[src/rtl/proc_pkg.sv]
// Shared definitions for the processor special-register slice: PSR bit layout,
// PC sequencing encodings and a PSR masking helper.
package proc_pkg;

    // PSR bit positions
    localparam int C_IND = 0;
    localparam int L_IND = 2;
    localparam int F_IND = 5;
    localparam int Z_IND = 6;
    localparam int N_IND = 7;
    localparam int E_IND = 9;

    // Only the bits listed above exist; everything else reads as zero
    localparam logic [15:0] PSR_MASK = 16'h02E5;

    // PC sequencing modes selected by pc_sel
    typedef enum logic [1:0] {
        PC_HOLD = 2'd0,
        PC_INC  = 2'd1,
        PC_REL  = 2'd2,
        PC_ABS  = 2'd3
    } pc_sel_e;

    // Strip undefined PSR bits so they can never become set
    function automatic logic [15:0] psr_mask_f(input logic [15:0] value);
        return value & PSR_MASK;
    endfunction

endpackage

[src/rtl/proc_special_regs_if.sv]
// Control/status bundle between the control FSM (master) and the
// special-register file (slave).
interface proc_special_regs_if #(
    parameter int PC_WIDTH     = 21,
    parameter int INSTR_WIDTH  = 16,
    parameter int SHADOW_DEPTH = 4
);
    localparam int DW = $clog2(SHADOW_DEPTH + 1);

    logic                   pc_en;
    logic [1:0]             pc_sel;
    logic [PC_WIDTH-1:0]    pc_operand;
    logic                   instr_en;
    logic [INSTR_WIDTH-1:0] instr_in;
    logic                   cmp_f_en;
    logic                   of_f_en;
    logic                   z_f_en;
    logic                   C_in;
    logic                   L_in;
    logic                   F_in;
    logic                   Z_in;
    logic                   N_in;
    logic                   psr_wr_en;
    logic [15:0]            psr_wd;
    logic                   irq_take;
    logic                   irq_ret;
    logic                   irq_ack;
    logic                   stack_err;
    logic [DW-1:0]          int_depth;
    logic [15:0]            psr;
    logic [INSTR_WIDTH-1:0] instr;
    logic [PC_WIDTH-1:0]    pc;

    modport master (
        output pc_en, pc_sel, pc_operand, instr_en, instr_in,
               cmp_f_en, of_f_en, z_f_en, C_in, L_in, F_in, Z_in, N_in,
               psr_wr_en, psr_wd, irq_take, irq_ret,
        input  irq_ack, stack_err, int_depth, psr, instr, pc
    );

    modport slave (
        input  pc_en, pc_sel, pc_operand, instr_en, instr_in,
               cmp_f_en, of_f_en, z_f_en, C_in, L_in, F_in, Z_in, N_in,
               psr_wr_en, psr_wd, irq_take, irq_ret,
        output irq_ack, stack_err, int_depth, psr, instr, pc
    );

endinterface

[src/rtl/shadow_stack.sv]
// LIFO holding {PSR, PC} frames for nested interrupts. Overflow/underflow
// requests are ignored here; the caller decides what they mean.
module shadow_stack #(
    parameter int WIDTH = 37,
    parameter int DEPTH = 4,
    localparam int DW = $clog2(DEPTH + 1),
    localparam int IW = (DEPTH > 1) ? $clog2(DEPTH) : 1
) (
    input  logic             clk,
    input  logic             rst,
    input  logic             push,
    input  logic             pop,
    input  logic [WIDTH-1:0] din,
    output logic [WIDTH-1:0] dout,
    output logic [DW-1:0]    depth,
    output logic             full,
    output logic             empty
);

    logic [WIDTH-1:0] mem_q [DEPTH];
    logic [DW-1:0]    depth_q;
    logic [DW-1:0]    top_s;

    assign full  = (depth_q == DW'(DEPTH));
    assign empty = (depth_q == {DW{1'b0}});
    assign depth = depth_q;
    assign top_s = depth_q - {{(DW-1){1'b0}}, 1'b1};

    // Frame storage and depth counter; push takes precedence over pop
    always_ff @(posedge clk or posedge rst) begin
        if (rst) begin
            depth_q <= {DW{1'b0}};
            for (int i = 0; i < DEPTH; i++) begin
                mem_q[i] <= {WIDTH{1'b0}};
            end
        end else if (push && !full) begin
            mem_q[depth_q[IW-1:0]] <= din;
            depth_q                <= depth_q + {{(DW-1){1'b0}}, 1'b1};
        end else if (pop && !empty) begin
            depth_q <= top_s;
        end else begin
            depth_q <= depth_q;
        end
    end

    // Top-of-stack view; gated so stale frames are never visible when empty
    always_comb begin
        if (empty) begin
            dout = {WIDTH{1'b0}};
        end else begin
            dout = mem_q[top_s[IW-1:0]];
        end
    end

endmodule

[src/rtl/proc_special_regs.sv]
// Processor special registers (PSR, PC, INSTR) with a shadow stack that
// saves {PSR, PC} on interrupt entry and restores it on return.
module proc_special_regs
    import proc_pkg::*;
#(
    parameter int          PC_WIDTH     = 21,
    parameter int          INSTR_WIDTH  = 16,
    parameter int unsigned RESET_PC     = 32'd0,
    parameter int unsigned INT_VECTOR   = 32'h100,
    parameter int          SHADOW_DEPTH = 4
) (
    input  logic                clk,
    input  logic                reset,
    proc_special_regs_if.slave  bus
);

    localparam int DW = $clog2(SHADOW_DEPTH + 1);
    localparam int FW = 16 + PC_WIDTH;

    logic [PC_WIDTH-1:0]    pc_q,    pc_d;
    logic [15:0]            psr_q,   psr_d;
    logic [INSTR_WIDTH-1:0] instr_q, instr_d;
    logic                   ack_q,   ack_d;
    logic                   err_q,   err_d;

    logic          push_s, pop_s, full_s, empty_s;
    logic          take_ok_s, take_fail_s, ret_ok_s, ret_fail_s, irq_any_s;
    logic [FW-1:0] frame_in_s, frame_out_s;
    logic [DW-1:0] depth_s;

    shadow_stack #(
        .WIDTH (FW),
        .DEPTH (SHADOW_DEPTH)
    ) u_stack (
        .clk   (clk),
        .rst   (reset),
        .push  (push_s),
        .pop   (pop_s),
        .din   (frame_in_s),
        .dout  (frame_out_s),
        .depth (depth_s),
        .full  (full_s),
        .empty (empty_s)
    );

    // Interrupt arbitration: take beats return; failed requests still block other updates
    always_comb begin
        take_ok_s   = bus.irq_take && !full_s;
        take_fail_s = bus.irq_take && full_s;
        ret_ok_s    = !bus.irq_take && bus.irq_ret && !empty_s;
        ret_fail_s  = !bus.irq_take && bus.irq_ret && empty_s;
        irq_any_s   = bus.irq_take || bus.irq_ret;
        push_s      = take_ok_s;
        pop_s       = ret_ok_s;
        frame_in_s  = {psr_q, pc_q};
    end

    // PC next state: vector / restore / sequencing mode
    always_comb begin
        pc_d = pc_q;
        if (take_ok_s) begin
            pc_d = PC_WIDTH'(INT_VECTOR);
        end else if (ret_ok_s) begin
            pc_d = frame_out_s[PC_WIDTH-1:0];
        end else if (irq_any_s) begin
            pc_d = pc_q;
        end else if (bus.pc_en) begin
            case (bus.pc_sel)
                PC_HOLD: pc_d = pc_q;
                PC_INC:  pc_d = pc_q + {{(PC_WIDTH-1){1'b0}}, 1'b1};
                PC_REL:  pc_d = pc_q + bus.pc_operand;
                PC_ABS:  pc_d = bus.pc_operand;
                default: pc_d = pc_q;
            endcase
        end else begin
            pc_d = pc_q;
        end
    end

    // PSR next state: interrupt save/restore, software write, then flag groups
    always_comb begin
        psr_d = psr_q;
        if (take_ok_s) begin
            psr_d[E_IND] = 1'b0;
        end else if (ret_ok_s) begin
            psr_d = psr_mask_f(frame_out_s[FW-1:PC_WIDTH]);
        end else if (irq_any_s) begin
            psr_d = psr_q;
        end else if (bus.psr_wr_en) begin
            psr_d = psr_mask_f(bus.psr_wd);
        end else begin
            if (bus.cmp_f_en) begin
                psr_d[L_IND] = bus.L_in;
                psr_d[N_IND] = bus.N_in;
            end
            if (bus.of_f_en) begin
                psr_d[F_IND] = bus.F_in;
                psr_d[C_IND] = bus.C_in;
            end
            if (bus.z_f_en) begin
                psr_d[Z_IND] = bus.Z_in;
            end
        end
    end

    // Instruction register and status outputs next state
    always_comb begin
        instr_d = bus.instr_en ? bus.instr_in : instr_q;
        ack_d   = take_ok_s;
        err_d   = err_q || take_fail_s || ret_fail_s;
    end

    // State registers
    always_ff @(posedge clk or posedge reset) begin
        if (reset) begin
            pc_q    <= PC_WIDTH'(RESET_PC);
            psr_q   <= 16'h0000;
            instr_q <= {INSTR_WIDTH{1'b0}};
            ack_q   <= 1'b0;
            err_q   <= 1'b0;
        end else begin
            pc_q    <= pc_d;
            psr_q   <= psr_d;
            instr_q <= instr_d;
            ack_q   <= ack_d;
            err_q   <= err_d;
        end
    end

    assign bus.pc        = pc_q;
    assign bus.psr       = psr_q;
    assign bus.instr     = instr_q;
    assign bus.irq_ack   = ack_q;
    assign bus.stack_err = err_q;
    assign bus.int_depth = depth_s;

endmodule
[src/flat_wrapper.sv]
// flat-port wrapper written by rule: the top's interface ports become plain ports
module proc_special_regs_flat import proc_pkg::*;
#(
    parameter int          PC_WIDTH     = 21,
    parameter int          INSTR_WIDTH  = 16,
    parameter int unsigned RESET_PC     = 32'd0,
    parameter int unsigned INT_VECTOR   = 32'h100,
    parameter int          SHADOW_DEPTH = 4
)
  (clk, reset, bus_pc_en, bus_pc_sel, bus_pc_operand, bus_instr_en, bus_instr_in, bus_cmp_f_en, bus_of_f_en, bus_z_f_en, bus_C_in, bus_L_in, bus_F_in, bus_Z_in, bus_N_in, bus_psr_wr_en, bus_psr_wd, bus_irq_take, bus_irq_ret, bus_irq_ack, bus_stack_err, bus_int_depth, bus_psr, bus_instr, bus_pc);
  proc_special_regs_if #(.PC_WIDTH(PC_WIDTH), .INSTR_WIDTH(INSTR_WIDTH), .SHADOW_DEPTH(SHADOW_DEPTH)) bus_i ();
  input  logic clk;
  input  logic reset;
  input wire logic [$bits(bus_i.pc_en)-1:0] bus_pc_en;
  input wire logic [$bits(bus_i.pc_sel)-1:0] bus_pc_sel;
  input wire logic [$bits(bus_i.pc_operand)-1:0] bus_pc_operand;
  input wire logic [$bits(bus_i.instr_en)-1:0] bus_instr_en;
  input wire logic [$bits(bus_i.instr_in)-1:0] bus_instr_in;
  input wire logic [$bits(bus_i.cmp_f_en)-1:0] bus_cmp_f_en;
  input wire logic [$bits(bus_i.of_f_en)-1:0] bus_of_f_en;
  input wire logic [$bits(bus_i.z_f_en)-1:0] bus_z_f_en;
  input wire logic [$bits(bus_i.C_in)-1:0] bus_C_in;
  input wire logic [$bits(bus_i.L_in)-1:0] bus_L_in;
  input wire logic [$bits(bus_i.F_in)-1:0] bus_F_in;
  input wire logic [$bits(bus_i.Z_in)-1:0] bus_Z_in;
  input wire logic [$bits(bus_i.N_in)-1:0] bus_N_in;
  input wire logic [$bits(bus_i.psr_wr_en)-1:0] bus_psr_wr_en;
  input wire logic [$bits(bus_i.psr_wd)-1:0] bus_psr_wd;
  input wire logic [$bits(bus_i.irq_take)-1:0] bus_irq_take;
  input wire logic [$bits(bus_i.irq_ret)-1:0] bus_irq_ret;
  output wire logic [$bits(bus_i.irq_ack)-1:0] bus_irq_ack;
  output wire logic [$bits(bus_i.stack_err)-1:0] bus_stack_err;
  output wire logic [$bits(bus_i.int_depth)-1:0] bus_int_depth;
  output wire logic [$bits(bus_i.psr)-1:0] bus_psr;
  output wire logic [$bits(bus_i.instr)-1:0] bus_instr;
  output wire logic [$bits(bus_i.pc)-1:0] bus_pc;
  assign bus_i.pc_en = bus_pc_en;
  assign bus_i.pc_sel = bus_pc_sel;
  assign bus_i.pc_operand = bus_pc_operand;
  assign bus_i.instr_en = bus_instr_en;
  assign bus_i.instr_in = bus_instr_in;
  assign bus_i.cmp_f_en = bus_cmp_f_en;
  assign bus_i.of_f_en = bus_of_f_en;
  assign bus_i.z_f_en = bus_z_f_en;
  assign bus_i.C_in = bus_C_in;
  assign bus_i.L_in = bus_L_in;
  assign bus_i.F_in = bus_F_in;
  assign bus_i.Z_in = bus_Z_in;
  assign bus_i.N_in = bus_N_in;
  assign bus_i.psr_wr_en = bus_psr_wr_en;
  assign bus_i.psr_wd = bus_psr_wd;
  assign bus_i.irq_take = bus_irq_take;
  assign bus_i.irq_ret = bus_irq_ret;
  assign bus_irq_ack = bus_i.irq_ack;
  assign bus_stack_err = bus_i.stack_err;
  assign bus_int_depth = bus_i.int_depth;
  assign bus_psr = bus_i.psr;
  assign bus_instr = bus_i.instr;
  assign bus_pc = bus_i.pc;
  proc_special_regs #(.PC_WIDTH(PC_WIDTH), .INSTR_WIDTH(INSTR_WIDTH), .RESET_PC(RESET_PC), .INT_VECTOR(INT_VECTOR), .SHADOW_DEPTH(SHADOW_DEPTH)) u_core (.clk(clk), .reset(reset), .bus(bus_i));
endmodule
[config.mk]
export PLATFORM = ihp-sg13g2
export DESIGN_NAME = proc_special_regs_flat
export DESIGN_NICKNAME = d
export VERILOG_FILES = /design/src/rtl/proc_pkg.sv /design/src/rtl/proc_special_regs_if.sv /design/src/rtl/shadow_stack.sv /design/src/rtl/proc_special_regs.sv /design/src/flat_wrapper.sv
export SDC_FILE = /design/constraint.sdc
export NUM_CORES = 1
export LEC_CHECK = 0
export BUFFER_PORTS_ARGS = -buffer_cell sg13g2_buf_2
export CAP_MARGIN = 30
export CORE_UTILIZATION = 61
export DETAILED_ROUTE_END_ITERATION = 16
export PLACE_DENSITY = 0.82
export SLEW_MARGIN = 15
export SYNTH_ARGS = -nofsm -noshare
export SYNTH_HDL_FRONTEND = slang
export SYNTH_HIERARCHICAL = 1
export SYNTH_SLANG_ARGS = --single-unit
export TNS_END_PERCENT = 20
[constraint.sdc]
create_clock -name clk -period 4.16 [get_ports clk]
set_input_delay 0.624 -clock clk [delete_from_list [all_inputs] [get_ports clk]]
set_output_delay 0.624 -clock clk [all_outputs]
set_load 0.05 [all_outputs]
======== Word-level counts from Yosys, hierarchy flattened ========
Cells that the tools add are included.
word-level totals
  logic and storage cells ................. 88
  input port bits ......................... 70
  flip-flop bits (word level) ............. 206
cells by class
  order comparisons ....................... 3
  add/sub/neg operators ................... 4
  eq/ne operators ......................... 7
  bitwise gates (word level) .............. 3
  reductions and logical operators ........ 29
  muxes and demuxes ....................... 28
operator list
  kind                     number
  $bwmux W148              1
  $mux W31                 3
  $mux W21                 4
  $bmux W37 S2             1
  $demux W37 S2            1
  $pmux W21 S3             1
  $mux W37                 1
  $mux W16                 2
  $add A21 B1 Y21 const B  1
  $add A21 B21 Y21         1
  $reduce_and A3 Y1        5
  $reduce_bool A3 Y1       5
  $mux W1                  9
  $mux W3                  3
  $logic_and A1 B1 Y1      8
  $mux W8                  1
  $ge A3 B3 Y1 const B     2
  $ne A3 B2 Y1 const B     2
  $not A2 Y3               2
  $eq A2 B2 Y1 const B     2
  $reduce_bool A2 Y1       2
  $add A3 B1 Y3 const B    1
  $eq A3 B3 Y1 const B     1
  $logic_not A1 Y1         3
  other kinds (10)         12

======== Logic depth before layout (Yosys ltp) ========
Gate-level depths: netlist (run 1).
  depth in word-level cells ............... 8
  mapped depth ............................ 15

======== Modules after synthesis ========
The synthesis (run 1) kept the hierarchy.
by module, submodules not included
  module             area an instance (sq um)  instances  cells each
  shadow_stack       12,682.7                  1          520
  proc_special_regs  8,541.2                   1          693

======== Worst setup path before layout (run 1) ========
No wires, ideal clock.
  path type ............................... input -> register
  from .................................... in bus_pc_sel[0]
  to ...................................... reg u_core.pc_q[20], in the netlist u_core/bus.pc[20]
  required time ........................... 4.032 ns
  setup slack ............................. 1.786 ns
  stages on the path ...................... 14
  arrival ................................. 2.246 ns
  path through ............................ buf_8 -> nor2b_2 -> or3_1 -> a221oi_1 -> buf_2 -> a22oi_1 -> nor3_2 -> a221oi_1 -> buf_4 -> nor3_2 -> nor4_2 -> nor4_2 -> xnor2_1 -> a21oi_1
between the ends
  word-level cells in the longest chain between the ends .. 6
RTL lines
  element                                       line                      RTL
  start: declaration                            flat_wrapper.sv:15        input wire logic [$bits(bus_i.pc_sel)-1:0] bus_pc_sel;
  $eq A2 B1 Y1 or $eq A2 B2 Y1 (tied branches)  proc_special_regs.sv:68   case (bus.pc_sel)
  $pmux W21 S3                                  proc_special_regs.sv:68
  $mux W21                                      proc_special_regs.sv:67   end else if (bus.pc_en) begin
  $mux W21                                      proc_special_regs.sv:65   end else if (irq_any_s) begin
  $mux W21                                      proc_special_regs.sv:63   end else if (ret_ok_s) begin
  $mux W21                                      proc_special_regs.sv:61   if (take_ok_s) begin
  end signal: assignment                        proc_special_regs.sv:116  pc_q <= PC_WIDTH'(RESET_PC);
  end signal: assignment                        proc_special_regs.sv:122  pc_q <= pc_d;
  end: declaration                              proc_special_regs.sv:20   logic [PC_WIDTH-1:0] pc_q, pc_d;
Several ways; a longest one is shown, not always the timed one. The select of a mux whose other input is x is not followed.
A chain may end at the register's enable or synchronous reset.

======== Final worst setup path (run 1) ========
  from .................................... in bus_pc_sel[0]
  to ...................................... reg u_core.pc_q[19], in the netlist u_core/bus.pc[19]
The elaborated chain is that of the path after synthesis.

==> results of run 1 <==
==> area by class of cell <==
type,instances,area share [%]
Sequential cell,156,37.8
Clock inverter,4,0.108
Inverter,36,0.970
Tie cell,10,0.359
Multi-Input combinational cell,775,43.4
Timing Repair Buffer,249,9.91
Clock buffer,49,7.45
==> final timing paths <==
kind                                       from                  endpoint  depth (start not counted)
max                               bus_pc_sel[0]         u_core/bus.pc[19]                         15
max reg2reg                    u_core/bus.pc[0]         u_core/bus.pc[19]                         12
min in group asynchronous                 reset  u_core/u_stack/mem_q[60]                          2
min                        u_core/bus.stack_err      u_core/bus.stack_err                          1
min reg2reg                u_core/bus.stack_err      u_core/bus.stack_err                          1
max in group asynchronous                 reset   u_core/u_stack/mem_q[8]                          6
==> through the flow <==
stage                     hold WS, ns  total power, µW
after floorplan                 0.297             4720
after global placement          0.293             5030
after detailed placement        0.302             5100
after CTS                       0.314             6780
after global routing            0.322             7100
final                           0.311             6790
==> flip-flops by register name, summed over array words and instances (netlist names) <==
signal,cells
u_core/u_stack/mem_q,108
u_core/bus.pc,21
u_core/bus.irq_ack,1
u_core/bus.psr,6
u_core/bus.stack_err,1
u_core/u_stack/depth,3
u_core/bus.instr,16
==> where the power goes <==
group / internal (µW) / total, µW / switching [µW]
sequential: 2800 / 3080 / 278
combinational: 866 / 2060 / 1200
clock: 1140 / 1650 / 506
==> critical path, delay by kind of cell <==
| kind | cells | cell delay (ns) |
|---|---|---|
| AO/OA/AOI/OAI | 7 | 1.09 |
| multiplexers | 1 | 0.19 |
| AND/OR/NAND/NOR | 3 | 0.47 |
| buffers and inverters | 4 | 0.72 |
==> cell usage in the layout, fill, tap and decap left out, drive strengths merged <==
cell type / n
a21o: 19
a21oi: 108
a221oi: 54
a22oi: 27
and2: 14
and3: 3
buf: 298
dfrbpq: 156
inv: 40
mux2: 136
nand2: 51
nand2b: 41
nand3: 25
nand3b: 1
nand4: 11
nor2: 78
nor2b: 22
nor3: 30
nor4: 12
o21ai: 107
or2: 10
or3: 2
or4: 3
tielo: 10
xnor2: 15
xor2: 6
==> metal layers <==
layer	wire length [µm]	vias up	share of wire, %	global-route usage, %
Metal1	-	4369	-	-
Metal2	18400	4065	51	27.7
Metal3	16400	310	45	18.2
Metal4	1580	0	4.3	0.186
Metal5	0	-	0	0
==> results.py, run 1 <==
metrics = {
    "critical_path": {
        "path_class": "input port to flop",
        "cp-end-kind": "flop",
        "crit_fanout": 8,
        "cpPeakStageDelay_ns": 0.34,
        "startpoint_type": "input port",
        "cp_cell_sequence": "buf_2, nor2b_2, buf_1, buf_1, o21ai_1, a221oi_1, a21o_1, a21oi_1, a221oi_1, buf_1, a221oi_1, nor3_2, mux2_1, o21ai_1, nand4_1",
        "r2r_setup_slack_ns": 1.38,
        "cp_slowest_cell": "a221oi_1",
        "arrival_ns": 3.10,
        "crit_required_ns": 4.39,
    },
    "clock_network": {
        "postCtsSetupRepairBufs": 0,
        "cts_sinks": 156,
        "postCtsHoldBufs": 0,
        "cts_buffers": 49,
        "clk_latency_ns": 0.37,
        "clockRootBuffer": "buf_8",
        "post_cts_resized": 0,
        "cts_tree": "built",
        "max-clock-path-buffers": 3,
        "htreeDepth": 5,
        "clkTransAtPathRegs_ns": 0.03,
    },
    "timing": {
        "max_freq_mhz": 348,
        "worst_slack_ns": 1.29,
        "finalHoldViolations": 0,
        "slew_viol_final": 0,
        "rsz0062_at_grt": "no",
        "fin_tns_setup_ns": 0,
        "worst_pin_slew_ns": 0.504,
        "worst_clock_skew_ns": 0.0177,
        "period_needed_ns": 2.87,
        "drv_fanout": 1,
        "setup_viol": 0,
        "period_share_pct": 69.0,
        "maxSlewHeadroom_pct": 79.9,
    },
    "floorplan": {
        "die_y_um": 207,
        "die_area_um2": 43000,
        "start_util_pct": 62.0,
        "coreArea_um2": 29200,
        "row_count": 45,
        "ios": 128,
        "nWellTaps": 0,
        "die_w_um": 207,
    },
    "placed_design": {
        "placed_area_um2": 18700,
        "hpwl_mm": 27.7,
        "gp_congestion": 0.499,
        "dp_cells": 1226,
        "dp_worst_setup_slack_ns": 0.946,
        "port_buffers": 107,
    },
    "route": {
        "drc": 0,
        "ant_nets": 0,
        "wire_per_inst_um": 28.5,
        "vias": 8744,
        "drt_iter0_markers": 687,
        "drt-total-wl_mm": 36.4,
        "vias_per_cell": 6.84,
        "dr.pass1.iters": 5,
    },
    "cells_and_area": {
        "final_area_um2": 20200,
        "final.fill_count": 1345,
        "synthToLayoutAreaGrowth_pct": 11.5,
        "post-route-util_pct": 69.1,
        "final-instance-count-excl-fill": 1279,
        "n_antenna_cell": 0,
        "fin_nets": 1347,
        "multi_input_area_um2": 8760,
        "drive_above_1_share_pct": 13.5,
        "regArea_um2": 7640,
    },
    "synthesis": {
        "synth-warning-count": 5,
        "netlist_area_um2": 18100,
        "syn_avg_cell_area_um2": 16.6,
        "syn_inst": 1093,
    },
    "global_route": {
        "grt_pass1_wl_mm": 57.0,
        "antenna_found_initial": 0,
        "overflow": 0,
        "grt_util_all_layers_pct": 11.3,
        "grt_pass1_vias": 8483,
        "grt_max_degree": 17,
    },
    "status": {
        "status": "complete, but fails checks",
        "violations": "fanout limit",
    },
    "hold_path": {
        "hold_class": "flop to flop",
    },
    "power_and_ir_drop": {
        "leakage_uw": 0.707,
        "ir_drop_mv": 3.57,
        "power_density_nw_per_um2": 336,
    },
    "flow_run": {
        "cap_viol_max_count": 0,
    },
}
No activity file was read; power rests on OpenSTA's default activity.
==> inputs of run 2 (changes only) <==
Settings changed: CORE_UTILIZATION 61 to 55, PLACE_DENSITY 0.82 to 0.78.
Clock period 4.16 ns to 2.4 ns, I/O delays scaled along.
==> results.py, run 2 (same netlist as run 1, synthesis figures left out) <==
metrics = {
    "status": {
        "status": "complete, but fails checks",
        "violations": "fanout limit",
    },
    "route": {
        "wire_per_inst_um": 28.4,
        "ant_nets": 0,
        "vias_per_cell": 6.70,
        "drt-total-wl_mm": 37.1,
        "drt_iter0_markers": 633,
        "vias": 8752,
        "drc": 0,
        "dr.pass1.iters": 5,
    },
    "cells_and_area": {
        "n_antenna_cell": 0,
        "final_area_um2": 20500,
        "post-route-util_pct": 63.7,
        "fin_nets": 1375,
        "drive_above_1_share_pct": 14.5,
        "final_cell_mix": "dfrbpq_1, buf_1, mux2_1",
        "largest_reg_flops": 108,
        "final.fill_count": 1580,
        "final_common_cell": "dfrbpq_1",
        "top_register": "u_core/u_stack/mem_q",
        "synthToLayoutAreaGrowth_pct": 13.0,
    },
    "timing": {
        "slew_viol_final": 0,
        "period_share_pct": 88.1,
        "worst_clock_skew_ns": 0.0144,
        "drv_fanout": 1,
        "period_needed_ns": 2.11,
        "fin_tns_setup_ns": 0,
        "worst_pin_slew_ns": 0.371,
        "rsz0062_at_grt": "no",
        "max_freq_mhz": 473,
        "finalHoldViolations": 0,
        "setup_viol": 0,
        "maxSlewHeadroom_pct": 85.2,
    },
    "clock_network": {
        "max-clock-path-buffers": 3,
        "clkTransAtPathRegs_ns": 0.03,
        "post_cts_resized": 0,
        "postCtsHoldBufs": 0,
        "clockRootBuffer": "buf_8",
        "cts_buffers": 49,
        "htreeDepth": 5,
        "clk_latency_ns": 0.38,
        "cts_tree": "built",
        "cts_sinks": 156,
    },
    "critical_path": {
        "crit_buf_inv": 2,
        "cp-end-kind": "flop",
        "arrival_ns": 2.37,
        "crit_family": "compound AO/OA/AOI/OAI gates",
        "crit_fanout": 6,
        "cp_slowest_cell": "dfrbpq_1",
        "path_depth": 13,
        "r2r_end": "u_core/bus.pc[20]",
        "startpoint_type": "flop",
        "worstRegToRegCells": 13,
        "r2r_setup_slack_ns": 0.29,
        "crit_end": "u_core/bus.pc[20]",
        "r2r-start": "u_core/bus.pc[1]",
        "path_class": "flop to flop",
        "startpoint": "u_core/bus.pc[1]",
        "cp_cell_sequence": "and2_1, a21oi_2, a221oi_1, buf_2, a22oi_1, nor3_2, buf_1, a221oi_1, o21ai_1, nor4_2, nor4_2, xnor2_1, a21oi_1",
        "crit_required_ns": 2.65,
        "cpPeakStageDelay_ns": 0.22,
    },
    "global_route": {
        "antenna_found_initial": 0,
        "grt_max_degree": 17,
        "overflow": 0,
        "grt_pass1_vias": 8701,
        "grt_util_all_layers_pct": 10.4,
        "grt_pass1_wl_mm": 58.1,
    },
    "floorplan": {
        "row_count": 47,
        "die_area_um2": 46900,
        "nWellTaps": 0,
        "die_y_um": 217,
        "start_util_pct": 56.4,
        "die_w_um": 217,
        "coreArea_um2": 32100,
        "ios": 128,
    },
    "placed_design": {
        "gp_congestion": 0.511,
        "hpwl_mm": 28.6,
        "port_buffers": 107,
        "placed_area_um2": 19000,
    },
    "hold_path": {
        "hold_class": "input port to flop",
    },
    "flow_run": {
        "cap_viol_max_count": 0,
    },
    "power_and_ir_drop": {
        "ir_drop_mv": 14.3,
        "leakage_uw": 0.871,
        "total_power_uw": 11800,
        "power_density_nw_per_um2": 577,
    },
}
[run 2: cell types whose count changed in the layout (fill, tap and decap cells not counted)]
cell / previous run / this run
buf_1: 142 / 154
inv_1: 40 / 39
buf_4: 0 / 2
inv_2: 0 / 1
buf_8: 33 / 36
buf_2: 107 / 118
[run 2: timing repair]
action                                 CTS  global route
setup buffers                            0             1
endpoints found under the hold margin    0             0
setup endpoints to repair                0             1
[run 2: final cells by class]
cell class | count | area [µm²] | share of cell area (%)
multi-input cells | 775 | 8760 | 42.8
flip-flops and latches | 156 | 7640 | 37.3
repair buffers | 277 | 2290 | 11.2
clock buffers | 49 | 1500 | 7.34
inverters | 36 | 198 | 0.965
tie cells | 10 | 72.6 | 0.354
clock inverters | 4 | 21.8 | 0.106
[run 2: report_power, final]
part	switching, µW	total (µW)	internal [µW]
clock	868	2850	1980
sequential	469	5330	4860
combinational	2110	3640	1540
total	3440	11800	8380
[run 2: metal layers]
layer / global-route usage [%] / wire, µm / part of all wire, % / vias up
Metal2: 25.8 / 19000 / 51 / 4036
Metal4: 0.103 / 1500 / 4.0 / 4
Metal3: 16.5 / 16600 / 45 / 284
Metal1: - / - / - / 4428
Metal5: 0 / 18 / 0.048 / -
[run 2: worst min-delay path by stage]
stage                                   startpoint                       end  slack, ns  cells after the start
after floorplan           u_core/u_stack/mem_q[60]  u_core/u_stack/mem_q[60]       0.30                      1
after global placement        u_core/bus.stack_err      u_core/bus.stack_err       0.29                      1
after detailed placement      u_core/bus.stack_err      u_core/bus.stack_err       0.30                      1
after CTS                          bus_instr_in[5]       u_core/bus.instr[5]       0.16                      2
after global routing               bus_instr_in[9]       u_core/bus.instr[9]       0.13                      2
final                             bus_instr_in[13]      u_core/bus.instr[13]       0.18                      2
[run 2: metrics by stage]
step / setup slack, ns / instances / hold slack, ns
2_1_floorplan: 0.220 / 1102 / 0.297
3_3_place_gp: 0.0394 / 1253 / 0.289
3_5_place_dp: -0.0355 / 1253 / 0.301
4_1_cts: 0.178 / 1306 / 0.161
5_1_grt: 0.101 / 1307 / 0.126
6_report: 0.286 / 1307 / 0.175
==> inputs of run 3 (changes only) <==
Settings changed: CORE_UTILIZATION 55 to 30, PLACE_DENSITY 0.78 to 0.45.
Clock period 2.4 ns to 2 ns, I/O delays scaled along.
==> results.py, run 3 (same netlist as run 1, synthesis figures left out) <==
metrics = {
    "status": {
        "status": "complete, but fails checks",
        "violations": "fanout limit, setup timing",
    },
    "timing": {
        "worst_slack_ns": -0.0210,
        "finalHoldViolations": 0,
        "max_freq_mhz": 495,
        "period_share_pct": 101,
        "period_needed_ns": 2.02,
        "maxSlewHeadroom_pct": 82.5,
        "worst_clock_skew_ns": 0.0160,
        "worst_pin_slew_ns": 0.438,
        "rsz0062_at_grt": "yes",
        "drv_fanout": 1,
        "slew_viol_final": 0,
        "setup_viol": 3,
    },
    "critical_path": {
        "crit_required_ns": 2.25,
        "cp-end-kind": "flop",
        "startpoint_type": "flop",
        "r2r_setup_slack_ns": -0.02,
        "path_class": "flop to flop",
        "r2r-start": "u_core/bus.pc[4]",
        "arrival_ns": 2.27,
        "worstRegToRegCells": 17,
        "startpoint": "u_core/bus.pc[4]",
        "crit_fanout": 5,
        "r2r_end": "u_core/bus.pc[11]",
        "crit_end": "u_core/bus.pc[11]",
    },
    "global_route": {
        "grt_pass1_vias": 9396,
        "grt_max_degree": 17,
        "grt_util_all_layers_pct": 7.14,
        "antenna_found_initial": 0,
        "overflow": 0,
        "grt_pass1_wl_mm": 65.0,
    },
    "clock_network": {
        "clk_latency_ns": 0.38,
        "clkTransAtPathRegs_ns": 0.03,
        "cts_buffers": 49,
        "postCtsHoldBufs": 0,
        "cts_tree": "built",
        "max-clock-path-buffers": 3,
        "clockRootBuffer": "buf_8",
        "cts_sinks": 156,
        "htreeDepth": 5,
    },
    "route": {
        "vias_per_cell": 6.23,
        "drt-total-wl_mm": 42.6,
        "vias": 8862,
        "drt_iter0_markers": 430,
        "wl_metal4_um": 714,
        "wire_per_inst_um": 29.9,
        "ant_nets": 0,
        "wl_metal2_mm": 20.9,
        "dr_wl_metal3_mm": 21.0,
        "drc": 0,
        "dr.pass1.iters": 4,
    },
    "power_and_ir_drop": {
        "total_power_uw": 14500,
        "p_switching_uw": 4230,
        "netSwitchingFraction_pct": 29.3,
        "ir_drop_mv": 4.84,
        "p_seq_share_pct": 44.1,
        "p_int_uw": 10200,
        "comb_power_share_pct": 32.1,
        "leakage_uw": 2.48,
        "power_density_nw_per_um2": 674,
        "pwr-share-clk_pct": 23.9,
    },
    "floorplan": {
        "die_w_um": 281,
        "coreArea_um2": 59300,
        "ios": 128,
        "die_area_um2": 78800,
        "start_util_pct": 30.5,
        "die_y_um": 281,
        "row_count": 64,
        "nWellTaps": 0,
    },
    "cells_and_area": {
        "post-route-util_pct": 36.1,
        "final_cell_mix": "buf_1, dfrbpq_1, mux2_1",
        "final_common_cell": "buf_1",
        "drive_above_1_share_pct": 15.5,
        "final_area_um2": 21400,
        "final.fill_count": 3853,
        "n_antenna_cell": 0,
        "largest_reg_flops": 108,
        "fin_nets": 1490,
        "top_register": "u_core/u_stack/mem_q",
        "final-instance-count-excl-fill": 1422,
        "synthToLayoutAreaGrowth_pct": 18.3,
    },
    "flow_run": {
        "cap_viol_max_count": 0,
    },
    "placed_design": {
        "port_buffers": 107,
        "gp_congestion": 0.483,
        "placed_area_um2": 19700,
        "dp_worst_setup_slack_ns": -0.300,
        "hpwl_mm": 33.4,
        "dp_cells": 1350,
    },
    "hold_path": {
        "hold_depth": 2,
        "hold_class": "input port to flop",
    },
}
[run 3: stage by stage]
step / hold slack, ns / TNS (ns)
after floorplan: 0.297 / -0.713
after global placement: 0.277 / -1.94
after detailed placement: 0.279 / -2.34
after CTS: 0.0618 / 0
after global routing: 0.0551 / -1.41
final: 0.112 / -0.0340
[run 3: routing by layer]
layer | share of wire, % | GRT usage [%] | up-vias
Metal1 | - | - | 4670
Metal2 | 49 | 16.0 | 4077
Metal3 | 49 | 12.8 | 115
Metal4 | 1.7 | 0.0328 | 0
Metal5 | 0 | 0 | -
[run 3: critical path: stages, from the launching register on]
cell,delay (ns)
dfrbpq_2,0.20
buf_1,0.08
buf_1,0.08
nor2b_1,0.10
nand4_1,0.11
nand3_1,0.11
buf_2,0.11
a21oi_2,0.07
buf_2,0.11
nor4_2,0.19
nor4_2,0.06
buf_2,0.10
o21ai_1,0.09
a221oi_1,0.10
buf_1,0.09
buf_1,0.06
a221oi_1,0.14
nand2b_1,0.10
[run 3: how the worst min path moves through the flow]
stage | from | to | slack (ns)
floorplan | u_core/u_stack/mem_q[60] | u_core/u_stack/mem_q[60] | 0.30
global placement | u_core/bus.stack_err | u_core/bus.stack_err | 0.28
detailed placement | u_core/bus.stack_err | u_core/bus.stack_err | 0.28
CTS | bus_instr_in[15] | u_core/bus.instr[15] | 0.06
global route | bus_instr_in[7] | u_core/bus.instr[7] | 0.06
finish | bus_instr_in[13] | u_core/bus.instr[13] | 0.11
[run 3: power by group through the flow]
stage / sequential [µW] / clock [µW] / combinational (µW)
floorplan: 6630 / 0 / 3180
global placement: 6400 / 0 / 4570
detailed placement: 6400 / 0 / 4590
CTS: 6380 / 3500 / 4650
global route: 6480 / 3660 / 5140
finish: 6370 / 3450 / 4630
[run 3: cell type report]
class / instances / area [µm²] / area share [%]
Multi-Input combinational cell: 775 / 8830 / 41.2
Inverter: 36 / 198 / 0.923
Sequential cell: 156 / 7650 / 35.7
Clock inverter: 4 / 21.8 / 0.102
Tie cell: 10 / 72.6 / 0.339
Timing Repair Buffer: 392 / 3160 / 14.7
Clock buffer: 49 / 1500 / 7.02
[run 3: repair_timing]
action | CTS | global route
gates cloned | 0 | 0
gates resized for setup | 8 | 12
setup buffers | 17 | 3
pin swaps | 14 | 18
setup endpoints to repair | 6 | 16
